### src/rtl/ray_pixel_scheduler.sv
// Frame-level sequencer for the ray pipeline.
// Walks the screen in raster order, issuing one pixel per cycle. A tag shift
// register, as deep as the pipeline's fixed latency, remembers which pixel is
// in flight, so each returning hit/distance is paired with its coordinates.
// Output backpressure freezes the pipeline, the tags and the result register
// together through a single shared stall.
//
//   state   | meaning
//   --------+-----------------------------------------------------------
//   S_IDLE  | waiting for start; nothing issued
//   S_ISSUE | issuing pixels in raster order, one per non-stalled cycle
//   S_DRAIN | all pixels issued; waiting for in-flight results to leave
module ray_pixel_scheduler #(
  parameter int H_RES        = 800,
  parameter int V_RES        = 600,
  parameter int PIPE_LATENCY = 12,
  parameter int DIST_W       = 16
) (
  input  logic              sysclk,
  input  logic              rst,
  input  logic              start,
  output logic              pipe_stall,
  output logic [9:0]        pixel_x,
  output logic [9:0]        pixel_y,
  output logic              pixel_valid,
  input  logic              hit_in,
  input  logic [DIST_W-1:0] dist_in,
  output logic              res_valid,
  input  logic              res_ready,
  output logic [9:0]        res_x,
  output logic [9:0]        res_y,
  output logic              res_hit,
  output logic [DIST_W-1:0] res_dist,
  output logic              busy,
  output logic              frame_done
);

  localparam logic [9:0] X_LAST = 10'(H_RES - 1);
  localparam logic [9:0] Y_LAST = 10'(V_RES - 1);

  typedef enum logic [1:0] {
    S_IDLE  = 2'd0,
    S_ISSUE = 2'd1,
    S_DRAIN = 2'd2
  } state_t;

  state_t state_q, state_d;

  logic [9:0] x_q, x_d;
  logic [9:0] y_q, y_d;

  logic [PIPE_LATENCY-1:0]       tag_v_q, tag_v_d;
  logic [PIPE_LATENCY-1:0][9:0]  tag_x_q, tag_x_d;
  logic [PIPE_LATENCY-1:0][9:0]  tag_y_q, tag_y_d;

  logic              res_valid_q, res_valid_d;
  logic [9:0]        res_x_q, res_x_d;
  logic [9:0]        res_y_q, res_y_d;
  logic              res_hit_q, res_hit_d;
  logic [DIST_W-1:0] res_dist_q, res_dist_d;

  logic stall;
  logic tags_empty;

  // A held result that nobody takes freezes everything upstream.
  assign stall      = res_valid_q & ~res_ready;
  assign tags_empty = (tag_v_q == '0);

  assign pipe_stall = stall;
  assign pixel_x    = x_q;
  assign pixel_y    = y_q;
  assign busy       = (state_q != S_IDLE);
  assign res_valid  = res_valid_q;
  assign res_x      = res_x_q;
  assign res_y      = res_y_q;
  assign res_hit    = res_hit_q;
  assign res_dist   = res_dist_q;

  // Next-state: FSM sequencing, raster counters, tag shift and result load.
  always_comb begin
    state_d     = state_q;
    x_d         = x_q;
    y_d         = y_q;
    tag_v_d     = tag_v_q;
    tag_x_d     = tag_x_q;
    tag_y_d     = tag_y_q;
    res_valid_d = res_valid_q;
    res_x_d     = res_x_q;
    res_y_d     = res_y_q;
    res_hit_d   = res_hit_q;
    res_dist_d  = res_dist_q;
    pixel_valid = 1'b0;
    frame_done  = 1'b0;

    case (state_q)
      S_IDLE: begin
        if (start) state_d = S_ISSUE;
      end
      S_ISSUE: begin
        if (!stall) begin
          pixel_valid = 1'b1;
          if (x_q == X_LAST) begin
            x_d = '0;
            if (y_q == Y_LAST) begin
              y_d     = '0;
              state_d = S_DRAIN;
            end else begin
              y_d = y_q + 10'd1;
            end
          end else begin
            x_d = x_q + 10'd1;
          end
        end
      end
      S_DRAIN: begin
        // Tags empty means the register holds (or held) the last pixel.
        if (tags_empty && (!res_valid_q || res_ready)) begin
          frame_done = 1'b1;
          state_d    = S_IDLE;
        end
      end
      default: state_d = S_IDLE;
    endcase

    if (!stall) begin
      tag_v_d[0] = pixel_valid;
      tag_x_d[0] = x_q;
      tag_y_d[0] = y_q;
      for (int i = 1; i < PIPE_LATENCY; i++) begin
        tag_v_d[i] = tag_v_q[i-1];
        tag_x_d[i] = tag_x_q[i-1];
        tag_y_d[i] = tag_y_q[i-1];
      end
      res_valid_d = tag_v_q[PIPE_LATENCY-1];
      res_x_d     = tag_x_q[PIPE_LATENCY-1];
      res_y_d     = tag_y_q[PIPE_LATENCY-1];
      res_hit_d   = hit_in;
      res_dist_d  = dist_in;
    end
  end

  // State, counter, tag and result registers; reset drops all in-flight work.
  always_ff @(posedge sysclk or posedge rst) begin
    if (rst) begin
      state_q     <= S_IDLE;
      x_q         <= '0;
      y_q         <= '0;
      tag_v_q     <= '0;
      tag_x_q     <= '0;
      tag_y_q     <= '0;
      res_valid_q <= 1'b0;
      res_x_q     <= '0;
      res_y_q     <= '0;
      res_hit_q   <= 1'b0;
      res_dist_q  <= '0;
    end else begin
      state_q     <= state_d;
      x_q         <= x_d;
      y_q         <= y_d;
      tag_v_q     <= tag_v_d;
      tag_x_q     <= tag_x_d;
      tag_y_q     <= tag_y_d;
      res_valid_q <= res_valid_d;
      res_x_q     <= res_x_d;
      res_y_q     <= res_y_d;
      res_hit_q   <= res_hit_d;
      res_dist_q  <= res_dist_d;
    end
  end

endmodule
### config.mk
export PLATFORM = asap7
export DESIGN_NAME = ray_pixel_scheduler
export DESIGN_NICKNAME = d
export VERILOG_FILES = /design/src/rtl/ray_pixel_scheduler.sv
export SDC_FILE = /design/constraint.sdc
export NUM_CORES = 1
export LEC_CHECK = 0
export BUFFER_PORTS_ARGS = -buffer_cell BUFx2_ASAP7_75t_R
export CORE_UTILIZATION = 49
export CORNER = TC
export CTS_CLUSTER_SIZE = 28
export DETAILED_ROUTE_END_ITERATION = 12
export GPL_TIMING_DRIVEN = 0
export MAX_ROUTING_LAYER = M5
export PLACE_DENSITY = 0.66
export RECOVER_POWER = 25
export SLEW_MARGIN = 30
export SYNTH_ARGS = -nofsm -noshare
export SYNTH_HDL_FRONTEND = slang
export SYNTH_SLANG_ARGS = --single-unit
### constraint.sdc
# times in ps, capacitances in fF
create_clock -name sysclk -period 1205 [get_ports sysclk]
set_clock_uncertainty 20 [all_clocks]
set_input_delay 241 -clock sysclk [delete_from_list [all_inputs] [get_ports sysclk]]
set_output_delay 241 -clock sysclk [all_outputs]
set_load 1 [all_outputs]
==> summary.md, run 1 <==
| Metric | Value |
|---|---|
| Endpoints failing hold | `0` |
| Floorplan die area | `474.2 um2` |
| Violated checks | `max-slew violations` |
| Via density | `6.352` |
| Post-synth top flop | `DFFASRHQNx1_ASAP7_75t_R` |
| Remaining max-slew budget at the tightest pin | `-2.774%` |
| Hold Path Stages | `1` |
| Switching share of power | `29.67%` |
| Post-synthesis adder-cell area fraction | `0%` |
| Worst-case hold slack | `30.10 ps` |
| Share of the core filled with cells in the final layout | `58.93%` |
| Share of Yosys cell area claimed by the top area cell type | `61.71%` |
| Total iterations of the first detailed-routing run | `4` |
| P_sw | `317.5 uW` |
| Die extent in y | `21.78 um` |
| Remaining number of nets flagged by the antenna check after routing | `0` |
| Reg-to-reg critical path startpoint | `pixel_x[2]` |
| Reg2Reg Setup Slack | `880 ps` |
| Port Buffers | `82` |
| Via count of the routed design | `10.79k` |
| Critical path's largest stage delay | `40 ps` |
| Hold Crit Start | `tag_y_q[13]` |
| Final critical-path share of the clock period | `58.91%` |
| Gpl congestion | `0.6000` |
| Register bit count reported by yosys | `312` |
| Comb power frac | `24.5%` |
| Final HPWL from detailed placement | `2217 um` |
| Outcome | `finished, violations left` |
| Number of buffers and inverters on the critical path | `7` |
| Gr ovfl total | `0` |
| Cell at the slowest stage of the critical path | `BUFx2_ASAP7_75t_R` |
| Total clock sinks | `312` |
| Dominant delay contributor by cell family on the critical path | `buffers and inverters` |
| Yosys warnings | `1` |
| Dpl ws | `495.3 ps` |
| Global-route wire length before repair | `5175 um` |
| Nets | `1553` |
| FP Rows | `72` |
| CTS tree | `done` |
| Number of CTS-inserted buffers | `39` |
| Core ar. | `383.2 um2` |
| Max cap viols | `0` |
| Power density of the placed cells | `4739 nW/um2` |
| Data arrival at the endpoint of the critical path | `449 ps` |
| Buffer levels on the longest clock path | `3` |
| Drt total wl | `3063 um` |
| Detailed-route wire length per cell | `1.803 um` |
| Area of the mapped netlist | `191.7 um2` |
| Clock latency of the later-clocked register in the worst-skew pair | `98 ps` |
| Kind of critical path | `input pin to output pin` |
| Maximum fanout count along the critical path | `10` |
| Final standard cell count with taps included and fillers excluded | `1699` |
| Number of post-CTS setup repair buffers | `0` |
| Clk Tree Root Cell | `BUFx4_ASAP7_75t_R` |
| Required time at the worst-slack endpoint | `944 ps` |
| Share of synthesized area occupied by flip-flops and latches | `61.71%` |
| Hold-fix buffers, CTS | `0` |
| Total count of max-transition violations in the final report | `40` |
| Placed cell count | `1635` |
| Cell variety after synth | `24` |
| Cell depth of the worst flop-to-flop path | `7` |
| Post-synth top cells | `DFFASRHQNx1_ASAP7_75t_R (312), AND2x2_ASAP7_75t_R (251), AOI21x1_ASAP7_75t_R (231)` |
| Class of the worst hold path | `flop to flop` |
| Count of instances resized after the clock tree is built | `0` |
| Share of the synthesized netlist area taken by xor and xnor gates | `1.187%` |
| Share of the synthesized area in compound gates (AO/OA/AOI/OAI) | `17.44%` |
| Proportion of power drawn by flip-flops and latches | `53.1%` |
| Maximum number of pins on one net before global-route repair | `42` |
| Most repeated cell in the gate-level netlist after synthesis | `DFFASRHQNx1_ASAP7_75t_R` |
| Startpoint types | `input pin` |
| Number of H-tree levels | `2` |
| Vias in the first global route | `10.35k` |
| Cell count after synthesis | `1090` |
| DRC violation count after routing | `0` |
| Share of final-layout standard cells stronger than drive strength 1 | `34.28%` |
| FMAX | `1.409 GHz` |
| Leading cell types by total area after synthesis | `DFFASRHQNx1_ASAP7_75t_R (62%), AOI21x1_ASAP7_75t_R (14%), AND2x2_ASAP7_75t_R (11%)` |
| Period minus WS final | `709.9 ps` |
| Post-synth top area cell | `DFFASRHQNx1_ASAP7_75t_R` |
| Most used cell along the critical path | `BUFx2_ASAP7_75t_R` |
| Combinational family with the most area after synthesis | `compound AO/OA/AOI/OAI gates` |
| Clock transition at the registers of the reported paths | `15 ps` |
| Leakage | `155.4 nW` |
| Area added between synthesis and finish | `17.82%` |
| Worst path cell trace | `BUFx2 > OR2x2 > BUFx6f > INVx2 > BUFx2 > BUFx2 > BUFx2 > BUFx2` |
| Effective utilization at floorplan | `50.02%` |
| IR Drop Worst-Case VDD | `0.001230 V` |
| Clock power share | `22.3%` |
| Number of top-level pins | `83` |
| Die W | `21.78 um` |
| Worst-case setup margin in the final layout | `495.1 ps` |
| Share of synthesized cell area in and, or, nand and nor gates | `15.53%` |
| Sink of the worst hold path | `tag_y_q[23]` |
| Pint | `752.5 uW` |
| Total negative setup slack | `0 ps` |
| Worst r2r dst | `pixel_y[8]` |
| Ant. Diodes | `0` |
| Global-route usage over all layers | `10.64%` |
| Actual slew at the worst max-slew pin | `328.9 ps` |
| Starting DRC count in detailed routing | `183` |
| Crit end category | `output pin` |
| Synthesized area divided by synthesized cell count | `0.1758 um2` |
| Unrepaired setup endpoints after global routing | `no` |
| Layout filler cell count | `2007` |
| Number of failing setup endpoints in the final timing report | `0` |
| Share of async-settable or async-resettable flops after synthesis | `100.0%` |
[state kept, by name (all words and copies together) (netlist names)]
register,cells
state_q,2
res_valid,1
pixel_x,10
res_dist,16
res_x,10
res_hit,1
tag_y_q,120
tag_v_q,12
res_y,10
pixel_y,10
tag_x_q,120
[power by group through the flow]
stage	combinational, mW	sequential, mW	clock [mW]
5_1_grt	0.280	0.578	0.253
4_1_cts	0.267	0.571	0.242
3_3_place_gp	0.260	0.585	0
3_5_place_dp	0.266	0.578	0
6_report	0.263	0.569	0.239
2_1_floorplan	0.226	0.573	0
[final cells by class]
cell class / instances / area (um2) / share of cell area, %
Sequential cell: 312 / 118.3 / 52.38
Multi-Input combinational cell: 646 / 65.45 / 28.98
Tie cell: 312 / 13.65 / 6.043
Clock buffer: 62 / 8.748 / 3.874
Timing Repair Buffer: 90 / 7.421 / 3.286
Buffer: 68 / 5.118 / 2.266
Tap cell: 144 / 4.199 / 1.860
Inverter: 63 / 2.770 / 1.227
Clock inverter: 2 / 0.1895 / 0.08394
[stage by stage]
stage               power (mW)  instance area (um2)
floorplan               0.7985                205.3
detailed placement      0.8442                218.4
finish                   1.070                225.8
CTS                      1.080                227.3
global route             1.111                225.8
global placement        0.8452                215.4
[layer usage]
metal	routed length, um	GRT usage [%]	up-vias
M7	0	-	-
M6	0	-	0
M5	106	2.413	0
M4	230	2.421	113
M3	1514	16.25	405
M2	1212	19.19	6194
M1	-	-	4080
[logic make-up after synthesis]
| logic type | after synthesis |
|---|---|
| and+or+nand+nor | 336 |
| buffers and inverters | 131 |
| xor gates and xnor gates | 14 |
| other | 1 |
| AOI/OAI and AO/OA | 296 |
| DFF | 312 |
[worst max-delay path by stage]
stage	from	to	slack, ps	cells after the start
floorplan	rst	pixel_x[0]	79	1
finish	res_ready	pipe_stall	495	8
detailed placement	res_ready	pipe_stall	495	8
global route	res_ready	pipe_stall	487	8
global placement	rst	res_dist[12]	-179	2
CTS	res_ready	pipe_stall	494	8
[cell usage in the layout (no fill, tap or decap), types with 12 or more instances in the layout]
cell type                  n
BUFx2_ASAP7_75t_R        169
BUFx8_ASAP7_75t_R         40
INVx1_ASAP7_75t_R         62
OR3x1_ASAP7_75t_R         14
DFFASRHQNx1_ASAP7_75t_R  312
OA21x2_ASAP7_75t_R        40
XNOR2x2_ASAP7_75t_R       12
AO21x1_ASAP7_75t_R        18
TIEHIx1_ASAP7_75t_R      312
NAND2x1_ASAP7_75t_R       43
AND2x2_ASAP7_75t_R       251
AOI21x1_ASAP7_75t_R      231
Note: power is estimated with default switching activity, not from simulation.
==> run 2: changes to the inputs <==
ABC_AREA = 1   (was unset)
clock period = 671 ps   (was 1205 ps; I/O delays follow)
==> run 2 against run 1 <==
The flow still finishes with violations (max-slew violations). Sequential share of layout area is essentially flat. Critical endpoint is now frame_done. Highest routed layer unchanged. Power grew 72%. Clock power grew 86%. Setup slack lost 310 ps. Critical path depth shrank 2. Largest power group unchanged. Die area grew 0.13%. Critical path type is now flop to output pin. Sequential power grew 44%. Final cell count grew 8.3%. First-iteration DRC count grew 45%. Flip-flop and latch count is the same. Synthesized area grew 0.14%. Final area is essentially flat.
==> summary.md, run 2 <==
| Metric | Value |
|---|---|
| Outcome | `finished, violations left` |
| Violated checks | `max-slew violations` |
| Post-synth top cells | `DFFASRHQNx1_ASAP7_75t_R (312), AO21x1_ASAP7_75t_R (293), NOR2x1_ASAP7_75t_R (274)` |
| Area of the mapped netlist | `191.9 um2` |
| Actual slew at the worst max-slew pin | `344.2 ps` |
| Register bit count reported by yosys | `312` |
| Core ar. | `389.5 um2` |
| Post-synth top flop | `DFFASRHQNx1_ASAP7_75t_R` |
| Buffer levels on the longest clock path | `3` |
| Most repeated cell in the gate-level netlist after synthesis | `DFFASRHQNx1_ASAP7_75t_R` |
| Share of final-layout standard cells stronger than drive strength 1 | `15.11%` |
| Crit end category | `output pin` |
| Port Buffers | `82` |
| Unrepaired setup endpoints after global routing | `no` |
| Gr ovfl total | `0` |
| Ant. Diodes | `0` |
| Number of top-level pins | `83` |
| Via density | `6.284` |
| Share of async-settable or async-resettable flops after synthesis | `100.0%` |
| Max cap viols | `0` |
| Clock transition at the registers of the reported paths | `15 ps` |
| Drt total wl | `3259 um` |
| Detail Route M3 WL | `1661 um` |
| FP Rows | `73` |
| Number of CTS-inserted buffers | `38` |
| Synthesized area divided by synthesized cell count | `0.1562 um2` |
| Final HPWL from detailed placement | `2241 um` |
| Final standard cell count with taps included and fillers excluded | `1840` |
| Clk Tree Root Cell | `BUFx4_ASAP7_75t_R` |
| Period minus WS final | `489.0 ps` |
| Nets | `1687` |
| Sum of routed wire segments on M2 | `1249 um` |
| Remaining number of nets flagged by the antenna check after routing | `0` |
| Clock latency of the later-clocked register in the worst-skew pair | `96 ps` |
| IR Drop Worst-Case VDD | `0.002223 V` |
| Number of post-CTS setup repair buffers | `0` |
| Post-route standard cell area excluding fillers | `226.0 um2` |
| Class of the worst hold path | `flop to flop` |
| GRT M2 Usage | `19.64%` |
| FMAX | `2.045 GHz` |
| Leading cell types by total area after synthesis | `DFFASRHQNx1_ASAP7_75t_R (62%), AO21x1_ASAP7_75t_R (13%), NOR2x1_ASAP7_75t_R (12%)` |
| Placed inst area | `217.6 um2` |
| Starting DRC count in detailed routing | `265` |
| Effective utilization at floorplan | `49.27%` |
| Final critical-path share of the clock period | `72.87%` |
| Share of synthesized area occupied by flip-flops and latches | `61.62%` |
| Total clock sinks | `312` |
| Number of failing setup endpoints in the final timing report | `0` |
| Total negative setup slack | `0 ps` |
| Global-route wire length before repair | `5379 um` |
| Data arrival at the endpoint of the critical path | `335 ps` |
| Maximum fanout count along the critical path | `9` |
| Count of instances resized after the clock tree is built | `0` |
| Gpl congestion | `0.5690` |
| DRC violation count after routing | `0` |
| GRT busiest layer | `M2` |
| Detailed-route wire length per cell | `1.771 um` |
| DR WL M4 | `252 um` |
| Power density of the placed cells | `8144 nW/um2` |
| Number of H-tree levels | `2` |
| Hold-fix buffers, CTS | `0` |
| Maximum number of pins on one net before global-route repair | `75` |
| Floorplan die area | `474.8 um2` |
| Area added between synthesis and finish | `17.73%` |
| Required time at the worst-slack endpoint | `517 ps` |
| Share of the core filled with cells in the final layout | `58.01%` |
| Vias in the first global route | `10.87k` |
| Die extent in y | `21.79 um` |
| Placed cell count | `1772` |
| Share of Yosys cell area claimed by the top area cell type | `61.62%` |
| Cell count after synthesis | `1229` |
| Remaining max-slew budget at the tightest pin | `-7.562%` |
| Die W | `21.79 um` |
| Endpoints failing hold | `0` |
| Global-route usage over all layers | `11.08%` |
| CTS tree | `done` |
| Total iterations of the first detailed-routing run | `4` |
| Via count of the routed design | `11.56k` |
| Cell variety after synth | `22` |
| M4 Resource Use GR | `2.267%` |
| Startpoint types | `flop` |
| Commonest cells after routing, fill and taps aside | `DFFASRHQNx1_ASAP7_75t_R (312), TIEHIx1_ASAP7_75t_R (312), AO21x1_ASAP7_75t_R (293)` |
| Post-synth top area cell | `DFFASRHQNx1_ASAP7_75t_R` |
| Kind of critical path | `flop to output pin` |
| Leakage | `139.1 nW` |
| Yosys warnings | `1` |
| Global routing M3 resource utilization | `17.80%` |
| Total count of max-transition violations in the final report | `87` |
[run 2: cell count changes in the layout (fill, tap and decap cells not counted), moves of 12 or more]
cell,before,now
XNOR2x2_ASAP7_75t_R,12,0
AND2x2_ASAP7_75t_R,251,21
AO21x1_ASAP7_75t_R,18,293
OAI21x1_ASAP7_75t_R,6,21
AOI21x1_ASAP7_75t_R,231,3
OA21x2_ASAP7_75t_R,40,3
NAND2x1_ASAP7_75t_R,43,21
INVx1_ASAP7_75t_R,62,182
NOR2x1_ASAP7_75t_R,0,274
OR3x1_ASAP7_75t_R,14,2
[run 2: metal layers]
metal	part of all wire [%]	vias up
M4	7.7	107
M6	0	0
M1	-	4375
M2	38	6569
M7	0	-
M5	2.9	0
M3	51	511
[run 2: logic make-up after synthesis]
logic type / count (synthesis) / share of synthesized area [%]
simple gates: 341 / 16.01
compound gates: 320 / 14.97
flops: 312 / 61.62
buf+inv: 246 / 6.617
xor+xnor: 9 / 0.7521
other cells: 1 / 0.02279
[run 2: critical path, cell delays in order (launching register included)]
cell,delay [ps]
DFFASRHQNx1_ASAP7_75t_R,69
NOR2x2_ASAP7_75t_R,35
INVx1_ASAP7_75t_R,45
NAND2x1_ASAP7_75t_R,30
NOR2x1_ASAP7_75t_R,19
AND3x1_ASAP7_75t_R,19
BUFx2_ASAP7_75t_R,20
[run 2: through the flow]
stage,power [mW],hold slack [ps],worst slack [ps]
5_1_grt,1.911,29.46,155.9
3_3_place_gp,1.403,38.36,-61.44
6_report,1.840,37.93,182.0
2_1_floorplan,1.304,36.72,92.40
3_5_place_dp,1.411,38.67,195.7
4_1_cts,1.855,25.85,174.0
[run 2: where the power goes]
| part | switching, mW | internal [mW] | total [mW] |
|---|---|---|---|
| combinational | 0.323 | 0.255 | 0.577 |
| clock | 0.189 | 0.256 | 0.445 |
| sequential | 0.107 | 0.711 | 0.818 |
| total | 0.619 | 1.22 | 1.84 |
[run 2: worst paths after layout]
kind	slack (ps)	start	endpoint	cells after the start
worst max-delay path	182	res_valid	frame_done	6
worst min-delay path	38	tag_x_q[17]	tag_x_q[17]	1
worst max register to register	336	res_valid	tag_x_q[6]	6
worst min register to register	38	tag_x_q[17]	tag_x_q[17]	1
max in group asynchronous	201	rst	tag_x_q[6]	4
min in group asynchronous	90	rst	res_dist[12]	2
[run 2: area by class of cell]
| cell class | instances | area, um2 |
|---|---|---|
| clock inverter | 2 | 0.1895 |
| tie | 312 | 13.65 |
| fill | 2014 | 163.6 |
| clock buffer | 66 | 9.346 |
| sequential | 312 | 118.3 |
| buffer | 64 | 4.739 |
| timing repair buffer | 86 | 6.634 |
| inverter | 182 | 7.961 |
| tap | 146 | 4.257 |
| multi-input combinational | 670 | 60.92 |
